===== src/rtl/rom_loader_if.sv =====
// rom_loader_if: word stream from a producer into rom_loader.
//
// Handshake: the producer drives in_valid/in_data. The loader drives
// in_ready. A word moves on a rising clk edge where in_valid and in_ready
// are both 1. in_ready never depends on in_valid. The producer holds
// in_data stable while in_valid is 1 and in_ready is 0.
//
// Signals:
//   in_valid  producer -> loader  in_data holds a valid word
//   in_data   producer -> loader  word to write (WIDTH bits)
//   in_ready  loader -> producer  loader accepts a word this cycle
interface rom_loader_if #(
    parameter int WIDTH = 8
);
    logic             in_valid;
    logic [WIDTH-1:0] in_data;
    logic             in_ready;

    modport master (output in_valid, output in_data, input in_ready);
    modport slave  (input in_valid, input in_data, output in_ready);
endinterface


===== src/rtl/rom_loader.sv =====
// rom_loader: fills a synchronous-read memory from a word stream at run time.
// Words arrive on the stream interface and are written to addresses
// 0..DEPTH-1 in order. The loader keeps a running modulo-2^WIDTH checksum
// and flags completion. The read port has the same 1-cycle latency as the
// ROM it replaces.
//
// Ports:
//   clk        rising-edge clock
//   rst_n      synchronous active-low reset
//   start      begin a load at address 0 (honoured in IDLE and DONE)
//   abort      cancel the load in progress (honoured in LOAD)
//   stream     in_valid / in_data / in_ready word stream (slave side)
//   busy       load in progress
//   done       all DEPTH words written since the last start
//   wr_count   words written in the current or most recent load
//   checksum   sum of accepted words, modulo 2^WIDTH
//   addr_rd    read address
//   data_out   registered read data, 1-cycle latency
//   state_dbg  current FSM state (0 IDLE, 1 LOAD, 2 DONE)
module rom_loader #(
    parameter int WIDTH = 8,
    parameter int DEPTH = 16,
    localparam int DEPTH_LOG = $clog2(DEPTH)
) (
    input  logic                 clk,
    input  logic                 rst_n,
    input  logic                 start,
    input  logic                 abort,
    rom_loader_if.slave          stream,
    output logic                 busy,
    output logic                 done,
    output logic [DEPTH_LOG:0]   wr_count,
    output logic [WIDTH-1:0]     checksum,
    input  logic [DEPTH_LOG-1:0] addr_rd,
    output logic [WIDTH-1:0]     data_out,
    output logic [1:0]           state_dbg
);

    typedef enum logic [1:0] {
        ST_IDLE = 2'd0,
        ST_LOAD = 2'd1,
        ST_DONE = 2'd2
    } state_t;

    state_t               state;
    state_t               state_nxt;
    logic [WIDTH-1:0]     mem [DEPTH];
    logic [DEPTH_LOG-1:0] ptr;
    logic                 accept;
    logic                 last;
    logic                 restart;

    // abort wins over a same-cycle transfer, so it masks the write here.
    assign accept  = (state == ST_LOAD) && stream.in_valid && !abort;
    assign last    = (ptr == DEPTH_LOG'(DEPTH - 1));
    assign restart = start && (state != ST_LOAD);

    // State register
    always_ff @(posedge clk) begin
        if (!rst_n) begin
            state <= ST_IDLE;
        end else begin
            state <= state_nxt;
        end
    end

    // Next-state logic
    always_comb begin
        state_nxt = state;
        case (state)
            ST_IDLE: if (start) state_nxt = ST_LOAD;
            ST_LOAD: begin
                if (abort) begin
                    state_nxt = ST_IDLE;
                end else if (stream.in_valid && last) begin
                    state_nxt = ST_DONE;
                end
            end
            ST_DONE: if (start) state_nxt = ST_LOAD;
            default: state_nxt = ST_IDLE;
        endcase
    end

    // Outputs decoded from state
    always_comb begin
        stream.in_ready = (state == ST_LOAD);
        busy            = (state == ST_LOAD);
        state_dbg       = state;
    end

    // Pointer, counters and read register. The pointer wraps to 0 after
    // the last word because DEPTH is a power of two.
    always_ff @(posedge clk) begin
        if (!rst_n) begin
            ptr      <= '0;
            wr_count <= '0;
            checksum <= '0;
            done     <= 1'b0;
            data_out <= '0;
        end else begin
            data_out <= mem[addr_rd];
            if (restart) begin
                ptr      <= '0;
                wr_count <= '0;
                checksum <= '0;
                done     <= 1'b0;
            end else if (accept) begin
                ptr      <= ptr + 1'b1;
                wr_count <= wr_count + 1'b1;
                checksum <= checksum + stream.in_data;
                if (last) done <= 1'b1;
            end
        end
    end

    // The array has no reset. Words written before a reset survive it.
    // A read of the address being written returns the old word because
    // data_out samples mem before this write lands.
    always_ff @(posedge clk) begin
        if (rst_n && accept) begin
            mem[ptr] <= stream.in_data;
        end
    end

endmodule


===== src/flat_wrapper.sv =====
// flat-port wrapper written by rule: the top's interface ports become plain ports
module rom_loader_flat 
#(
    parameter int WIDTH = 8,
    parameter int DEPTH = 16,
    localparam int DEPTH_LOG = $clog2(DEPTH)
)
  (clk, rst_n, start, abort, busy, done, wr_count, checksum, addr_rd, data_out, state_dbg, stream_in_valid, stream_in_data, stream_in_ready);
  rom_loader_if #(.WIDTH(WIDTH)) stream_i ();
  input  logic clk;
  input  logic rst_n;
  input  logic start;
  input  logic abort;
  output logic busy;
  output logic done;
  output logic [DEPTH_LOG:0] wr_count;
  output logic [WIDTH-1:0] checksum;
  input  logic [DEPTH_LOG-1:0] addr_rd;
  output logic [WIDTH-1:0] data_out;
  output logic [1:0] state_dbg;
  input wire logic [$bits(stream_i.in_valid)-1:0] stream_in_valid;
  input wire logic [$bits(stream_i.in_data)-1:0] stream_in_data;
  output wire logic [$bits(stream_i.in_ready)-1:0] stream_in_ready;
  assign stream_i.in_valid = stream_in_valid;
  assign stream_i.in_data = stream_in_data;
  assign stream_in_ready = stream_i.in_ready;
  rom_loader #(.WIDTH(WIDTH), .DEPTH(DEPTH)) u_core (.clk(clk), .rst_n(rst_n), .start(start), .abort(abort), .stream(stream_i), .busy(busy), .done(done), .wr_count(wr_count), .checksum(checksum), .addr_rd(addr_rd), .data_out(data_out), .state_dbg(state_dbg));
endmodule

===== config.mk =====
export PLATFORM = asap7
export DESIGN_NAME = rom_loader_flat
export DESIGN_NICKNAME = d
export VERILOG_FILES = /design/src/rtl/rom_loader_if.sv /design/src/rtl/rom_loader.sv /design/src/flat_wrapper.sv
export SDC_FILE = /design/constraint.sdc
export NUM_CORES = 1
export LEC_CHECK = 0
export BUFFER_PORTS_ARGS = -buffer_cell BUFx2_ASAP7_75t_R
export CELL_PAD_IN_SITES_DETAIL_PLACEMENT = 0
export CELL_PAD_IN_SITES_GLOBAL_PLACEMENT = 1
export CORE_MARGIN = 2.5
export CORE_UTILIZATION = 36
export CORNER = TC
export CTS_CLUSTER_DIAMETER = 25
export DETAILED_ROUTE_END_ITERATION = 16
export PLACE_DENSITY_LB_ADDON = 0.1
export SKIP_CTS_REPAIR_TIMING = 1
export SYNTH_ARGS = -nofsm -noshare
export SYNTH_HDL_FRONTEND = slang
export SYNTH_SLANG_ARGS = --single-unit

===== constraint.sdc =====
# times in ps, capacitances in fF
create_clock -name clk -period 319 [get_ports clk]
set_clock_uncertainty 5 [all_clocks]
set_input_delay 15.95 -clock clk [delete_from_list [all_inputs] [get_ports clk]]
set_output_delay 15.95 -clock clk [all_outputs]
set_load 10 [all_outputs]

==> run_results.csv, run 1 <==
group,metric,value,unit
run_status,outcome,"finished, final reports clean",
cells_and_area,drive_above_1_share,37.1,%
synthesis,synth_seq_cells,156,
detailed_routing,drc_errors,0,
clock_tree,clk_pin_slew,18,ps
clock_tree,cts_tree,"built",
global_routing,grt_start_max_net_pins,60,
synthesis,avgSynthCellArea,0.124,sq um
floorplanning,start_util,37.1,%
detailed_routing,first_pass_iters,4,
sta,clock.fmax,3260,MHz
setup_path,reg2reg_to,"u_core.mem[10][7]",
pwr,total_power,0.00134,W
detailed_routing,wl,2490,um
floorplanning,die_x,22.5,um
sta,rsz0062_at_grt,"false",
detailed_routing,wl_m3,1140,um
sta,whs,3.19,ps
sta,slew_viol_final,0,
clock_tree,cts_root_buf,"BUFx4",
sta,fin_setup_tns,0,ps
detailed_routing,routed_via_density,7.08,
sta,hold_viol,0,
pwr,p_leak,121,nW
global_routing,grt_pass1_wl,3710,um
synthesis,synth-seq-area-share,41.5,%
cells_and_area,area_growth_syn_to_layout,11.4,%
placed_design,place_ws,6.41,ps
hold_path,hp-class,"in -> reg",
detailed_routing,vias,7542,
detailed_routing,drt_iter0_drc,163,
floorplanning,ioPinCount,43,
global_routing,grt_pass1_vias,6684,
setup_path,worstPathMaxFanout,16,
clock_tree,clk_latency,85,ps
cells_and_area,fin_util,41.3,%
synthesis,synth_warnings,1,
setup_path,critPathLaunch,"u_core.state_dbg[0]",
sta,min_period,307,ps
placed_design,hpwl,1700,um
detailed_routing,drtAntennaViolNets,0,
setup_path,cp-start-kind,"flip-flop",
synthesis,synthCells,883,
floorplanning,core-area,296,sq um
placed_design,gp_congestion,0.527,
clock_tree,numClockSinks,156,
synthesis,yosysUniqueCellTypes,37,
clock_tree,clk_path_buf_depth,2,
synthesis,synth_area,110,sq um
run,drv_cap,0,
clock_tree,htree_levels,4,
sta,setup_slack,12.5,ps
floorplanning,dieArea,504,sq um
pwr,ir_worst_vdd,4.08,mV
setup_path,r2r_slack,12,ps
clock_tree,cts_made_buffers,17,
cells_and_area,fillers,1478,
pwr,power_density,11000,nW/um^2
setup_path,r2r_cells,8,
floorplanning,die_h,22.5,um
placed_design,io_buffer_count,42,
global_routing,gr-usage-all-layers,5.82,%
detailed_routing,routed-wl-m4,178,um
synthesis,synthesis.nets,901,
setup_path,endpoint,"u_core.mem[10][7]",
cells_and_area,antenna_cells,0,
detailed_routing,wl_m2,1150,um
cells_and_area,num-nets-final,944,
sta,setup_viol,0,
sta,tightest_slew,116,ps
floorplanning,rows,63,
global_routing,overflow,0,
detailed_routing,wl_per_cell,2.34,um
sta,maxSlewHeadroom,63.9,%
sta,fin_crit_sh,96.1,%
setup_path,endpoint_kind,"flip-flop",
setup_path,worstPathRequired,385,ps
setup_path,critPathKind,"reg -> reg",
setup_path,cp.arrival,372,ps
setup_path,r2r-start,"u_core.state_dbg[0]",
## cells in the mapped netlist, drive strengths merged
cell	number	area share [%]
DFFHQN	156	41
NAND2	123	9.8
INV	97	3.9
AO21	89	7.1
OA21	85	7.9
BUF	71	5.1
OA211	63	6.7
NOR2	55	4.4
AND2	34	2.8
OR3	32	2.6
AND3	23	1.8
OAI21	12	1.3
XNOR2	9	1.3
OR2	6	0.48
MAJ	5	0.60
AND4	4	0.39
OR4	3	0.28
OR5	3	0.32
XOR2	3	0.44
AO32	2	0.21
AOI21	2	0.21
AND5	1	0.11
AO221	1	0.13
AO22	1	0.12
FA	1	0.19
OA222	1	0.16
OAI22	1	0.13
## power by group
part           internal, W  switching, W
Combinational    0.0000590     0.0000744
Clock             0.000357      0.000243
Sequential        0.000601    0.00000997
Total              0.00102      0.000327
## sequential cells by signal, indices dropped and copies added, names as in the netlist
signal / cells
u_core.checksum: 8
u_core.data_out: 8
u_core.done: 1
u_core.mem: 128
u_core.ptr: 4
u_core.state_dbg: 2
u_core.wr_count: 5
## metrics by stage
step	instance area (sq um)	instances
after CTS	121	1043
after global placement	115	1011
final	122	1065
after global routing	122	1065
after floorplan	110	883
after detailed placement	115	1011
## routing by layer
metal  up-vias  GRT usage (%)  part of all wire [%]
M1        2993              -                     -
M2        4249           14.2                    46
M3         270           10.9                    46
M4          30           2.14                   7.1
M5           0           1.07                   1.2
M6           0              0                     0
M7           -              0                     0
## final cells by class
class                   instances  area [sq um]  area share (%)
multi-input cells             559          54.7            44.8
flip-flops and latches        156          45.5            37.2
repair buffers                 95          7.99            6.54
clock buffers                  25          5.26            4.31
inverters                      97          4.34            3.55
well taps                     126          3.67            3.01
clock inverters                 7         0.744           0.608
## how the worst min path moves through the flow
stage,start,to,slack (ps),cells past startpoint
2_1_floorplan,stream_in_data[1],u_core.mem[7][1],19,1
3_3_place_gp,start,u_core.state_dbg[0],53,3
3_5_place_dp,start,u_core.state_dbg[0],53,3
4_1_cts,start,u_core.state_dbg[0],-39,3
5_1_grt,stream_in_data[5],u_core.mem[3][5],0.3,3
6_report,stream_in_data[5],u_core.mem[10][5],3,3
## cells by family after synthesis
logic type | synth area share, %
buffers and inverters | 8.98
AO/OA/AOI/OAI | 24.0
AND/OR/NAND/NOR | 23.0
XOR/XNOR | 1.75
flip-flops | 41.5
adder cells (fa/ha/maj) | 0.784
## critical path: stages (launching register included)
cell	delay, ps
DFFHQNx1	66
INVx3	15
AND4x1	49
AND4x2	44
INVx1	9
OR3x1	32
BUFx6f	27
NAND2x1	16
OA21x2	22
## cells in the final DEF, fill, tap and decap left out, drive strengths merged, types with 4 or more instances in the layout
master and n:
DFFHQN 156, NAND2 123, BUF 120, INV 104, AO21 89, OA21 85
OA211 63, NOR2 55, AND2 34, OR3 32, AND3 23, OAI21 12
XNOR2 9, OR2 6, MAJ 5, AND4 4
No activity file was read; power rests on OpenSTA's default activity.
==> run 2: changes to the inputs <==
- BUFFER_PORTS_ARGS: -buffer_cell BUFx2_ASAP7_75t_R -> unset
- DONT_BUFFER_PORTS: unset -> 1
==> run 2 against run 1 <==
Against the previous run:
- combinational power is 9.8% lower
- worst setup slack worse by 5.8 ps
- flip-flop and latch count stayed put
- cell count is 1.3% lower
- register-to-register slack worse by 6 ps
- routed wire length is 5.5% higher
- non-clock buffer count is 13 lower
- critical path depth is 1 lower
- hold slack worse by 0.87 ps
- via count is 0.66% higher
==> run_results.csv, run 2 (synthesis gave the netlist of run 1 again) <==
group,metric,value,unit
clock_tree,clk_path_buf_depth,2,
clock_tree,numClockSinks,156,
cells_and_area,final_cell_mix,"DFFHQNx1 (156), NAND2x1 (118), INVx1 (93)",
hold_path,min_path_cells,3,
sta,min_period,312,ps
global_routing,gr-usage-all-layers,5.87,%
sta,slew_viol_final,0,
detailed_routing,wl_m2,1220,um
placed_design,hpwl,1650,um
placed_design,io_buffer_count,0,
placed_design,place_area,111,sq um
clock_tree,cts_root_buf,"BUFx4",
detailed_routing,wl,2630,um
detailed_routing,wl_m3,1200,um
floorplanning,die_x,22.5,um
clock_tree,clk_latency,86,ps
setup_path,worstPathRequired,393,ps
pwr,ir_worst_vdd,4.39,mV
setup_path,reg2reg_to,"u_core.mem[7][6]",
sta,setup_viol,0,
hold_path,hold_path_end,"u_core.mem[7][0]",
detailed_routing,vias,7592,
sta,clock.fmax,3200,MHz
clock_tree,cts_made_buffers,17,
sta,whs,2.32,ps
cells_and_area,area_growth_syn_to_layout,10.5,%
cells_and_area,top_register,"u_core.mem",
cells_and_area,fin_area,121,sq um
floorplanning,start_util,37.1,%
pwr,power_density,11200,nW/um^2
floorplanning,rows,63,
detailed_routing,drtAntennaViolNets,0,
cells_and_area,final_cells,1051,
detailed_routing,first_pass_iters,4,
sta,hold_viol,0,
hold_path,hp-class,"in -> reg",
placed_design,dp.cells,966,
detailed_routing,drt_iter0_drc,200,
global_routing,grt_start_max_net_pins,111,
run_status,outcome,"finished, final reports clean",
detailed_routing,routed-wl-m4,167,um
run,drv_cap,0,
hold_path,hp-start,"stream_in_data[0]",
sta,setup_slack,6.68,ps
sta,tightest_slew,134,ps
cells_and_area,fin_util,41.0,%
cells_and_area,antenna_cells,0,
detailed_routing,drc_errors,0,
setup_path,endpoint_kind,"flip-flop",
setup_path,cp-start-kind,"flip-flop",
floorplanning,core-area,296,sq um
cells_and_area,drive_above_1_share,36.1,%
setup_path,r2r_slack,7,ps
setup_path,worstPathMaxFanout,16,
cells_and_area,top_regs,"u_core.mem x128, u_core.checksum x8, u_core.data_out x8",
floorplanning,dieArea,504,sq um
detailed_routing,wl_per_cell,2.50,um
pwr,p_leak,121,nW
cells_and_area,largest_reg_flops,128,
floorplanning,ioPinCount,43,
floorplanning,die_h,22.5,um
global_routing,overflow,0,
placed_design,gp_congestion,0.542,
cells_and_area,num-nets-final,931,
global_routing,grt_pass1_wl,3720,um
sta,fin_crit_sh,97.9,%
setup_path,cp.arrival,386,ps
global_routing,grt_pass1_vias,6577,
setup_path,r2r-start,"u_core.state_dbg[0]",
sta,maxSlewHeadroom,58.2,%
clock_tree,htree_levels,4,
setup_path,critPathKind,"reg -> reg",
detailed_routing,routed_via_density,7.22,
cells_and_area,final_common_cell,"DFFHQNx1",
setup_path,r2r_cells,7,
clock_tree,cts_tree,"built",
placed_design,place_ws,8.77,ps
clock_tree,clk_pin_slew,17,ps
## run 2: changes by cell type in the layout (fill, tap and decap cells not counted)
cell,previous run,this run
INVx5,2,0
BUFx2,64,53
INVx6,4,0
INVx3,4,8
BUFx10,17,19
BUFx6f,4,5
BUFx3,28,25
BUFx4f,2,1
## run 2: report_power, final
group	total [W]	switching (W)	internal (W)
registers	0.000611	0.00000940	0.000601
logic	0.000120	0.0000648	0.0000550
clock network	0.000629	0.000231	0.000397
## run 2: layer usage
layer  GRT usage, %  share of wire, %
M2             14.2                46
M3             10.9                46
M4             2.44               6.3
M5             1.14               1.7
M6                0                 0
M7                0                 0
## run 2: how the worst max path moves through the flow
stage | from | endpoint | slack (ps) | depth (start not counted)
floorplan | u_core.checksum[0] | u_core.checksum[6] | -9 | 10
global placement | u_core.checksum[0] | u_core.checksum[6] | 9 | 10
detailed placement | u_core.checksum[0] | u_core.checksum[6] | 9 | 10
CTS | u_core.state_dbg[0] | u_core.mem[7][6] | 8 | 7
global route | u_core.checksum[0] | u_core.checksum[6] | -0.7 | 10
finish | u_core.state_dbg[0] | u_core.mem[7][6] | 7 | 7
## run 2: layout make-up
cell class	instances	area [sq um]
fillers	1441	175
flip-flops and latches	156	45.5
multi-input cells	559	54.7
clock buffers	26	5.92
well taps	126	3.67
clock inverters	5	0.365
inverters	97	4.34
repair buffers	82	6.71
## run 2: per-stage QoR
stage	power (W)	setup TNS, ps
final	0.00136	0
after global routing	0.00139	-0.680
after CTS	0.00134	0
after detailed placement	0.000722	0
after global placement	0.000722	0
after floorplan	0.000735	-13.6
## run 2: critical path: stages (launching register included)
cell,delay (ps)
DFFHQNx1,66
OR4x1,58
OR3x2,50
NOR2x2,25
AND3x1,31
BUFx6f,27
NOR2x1,13
AO21x2,26
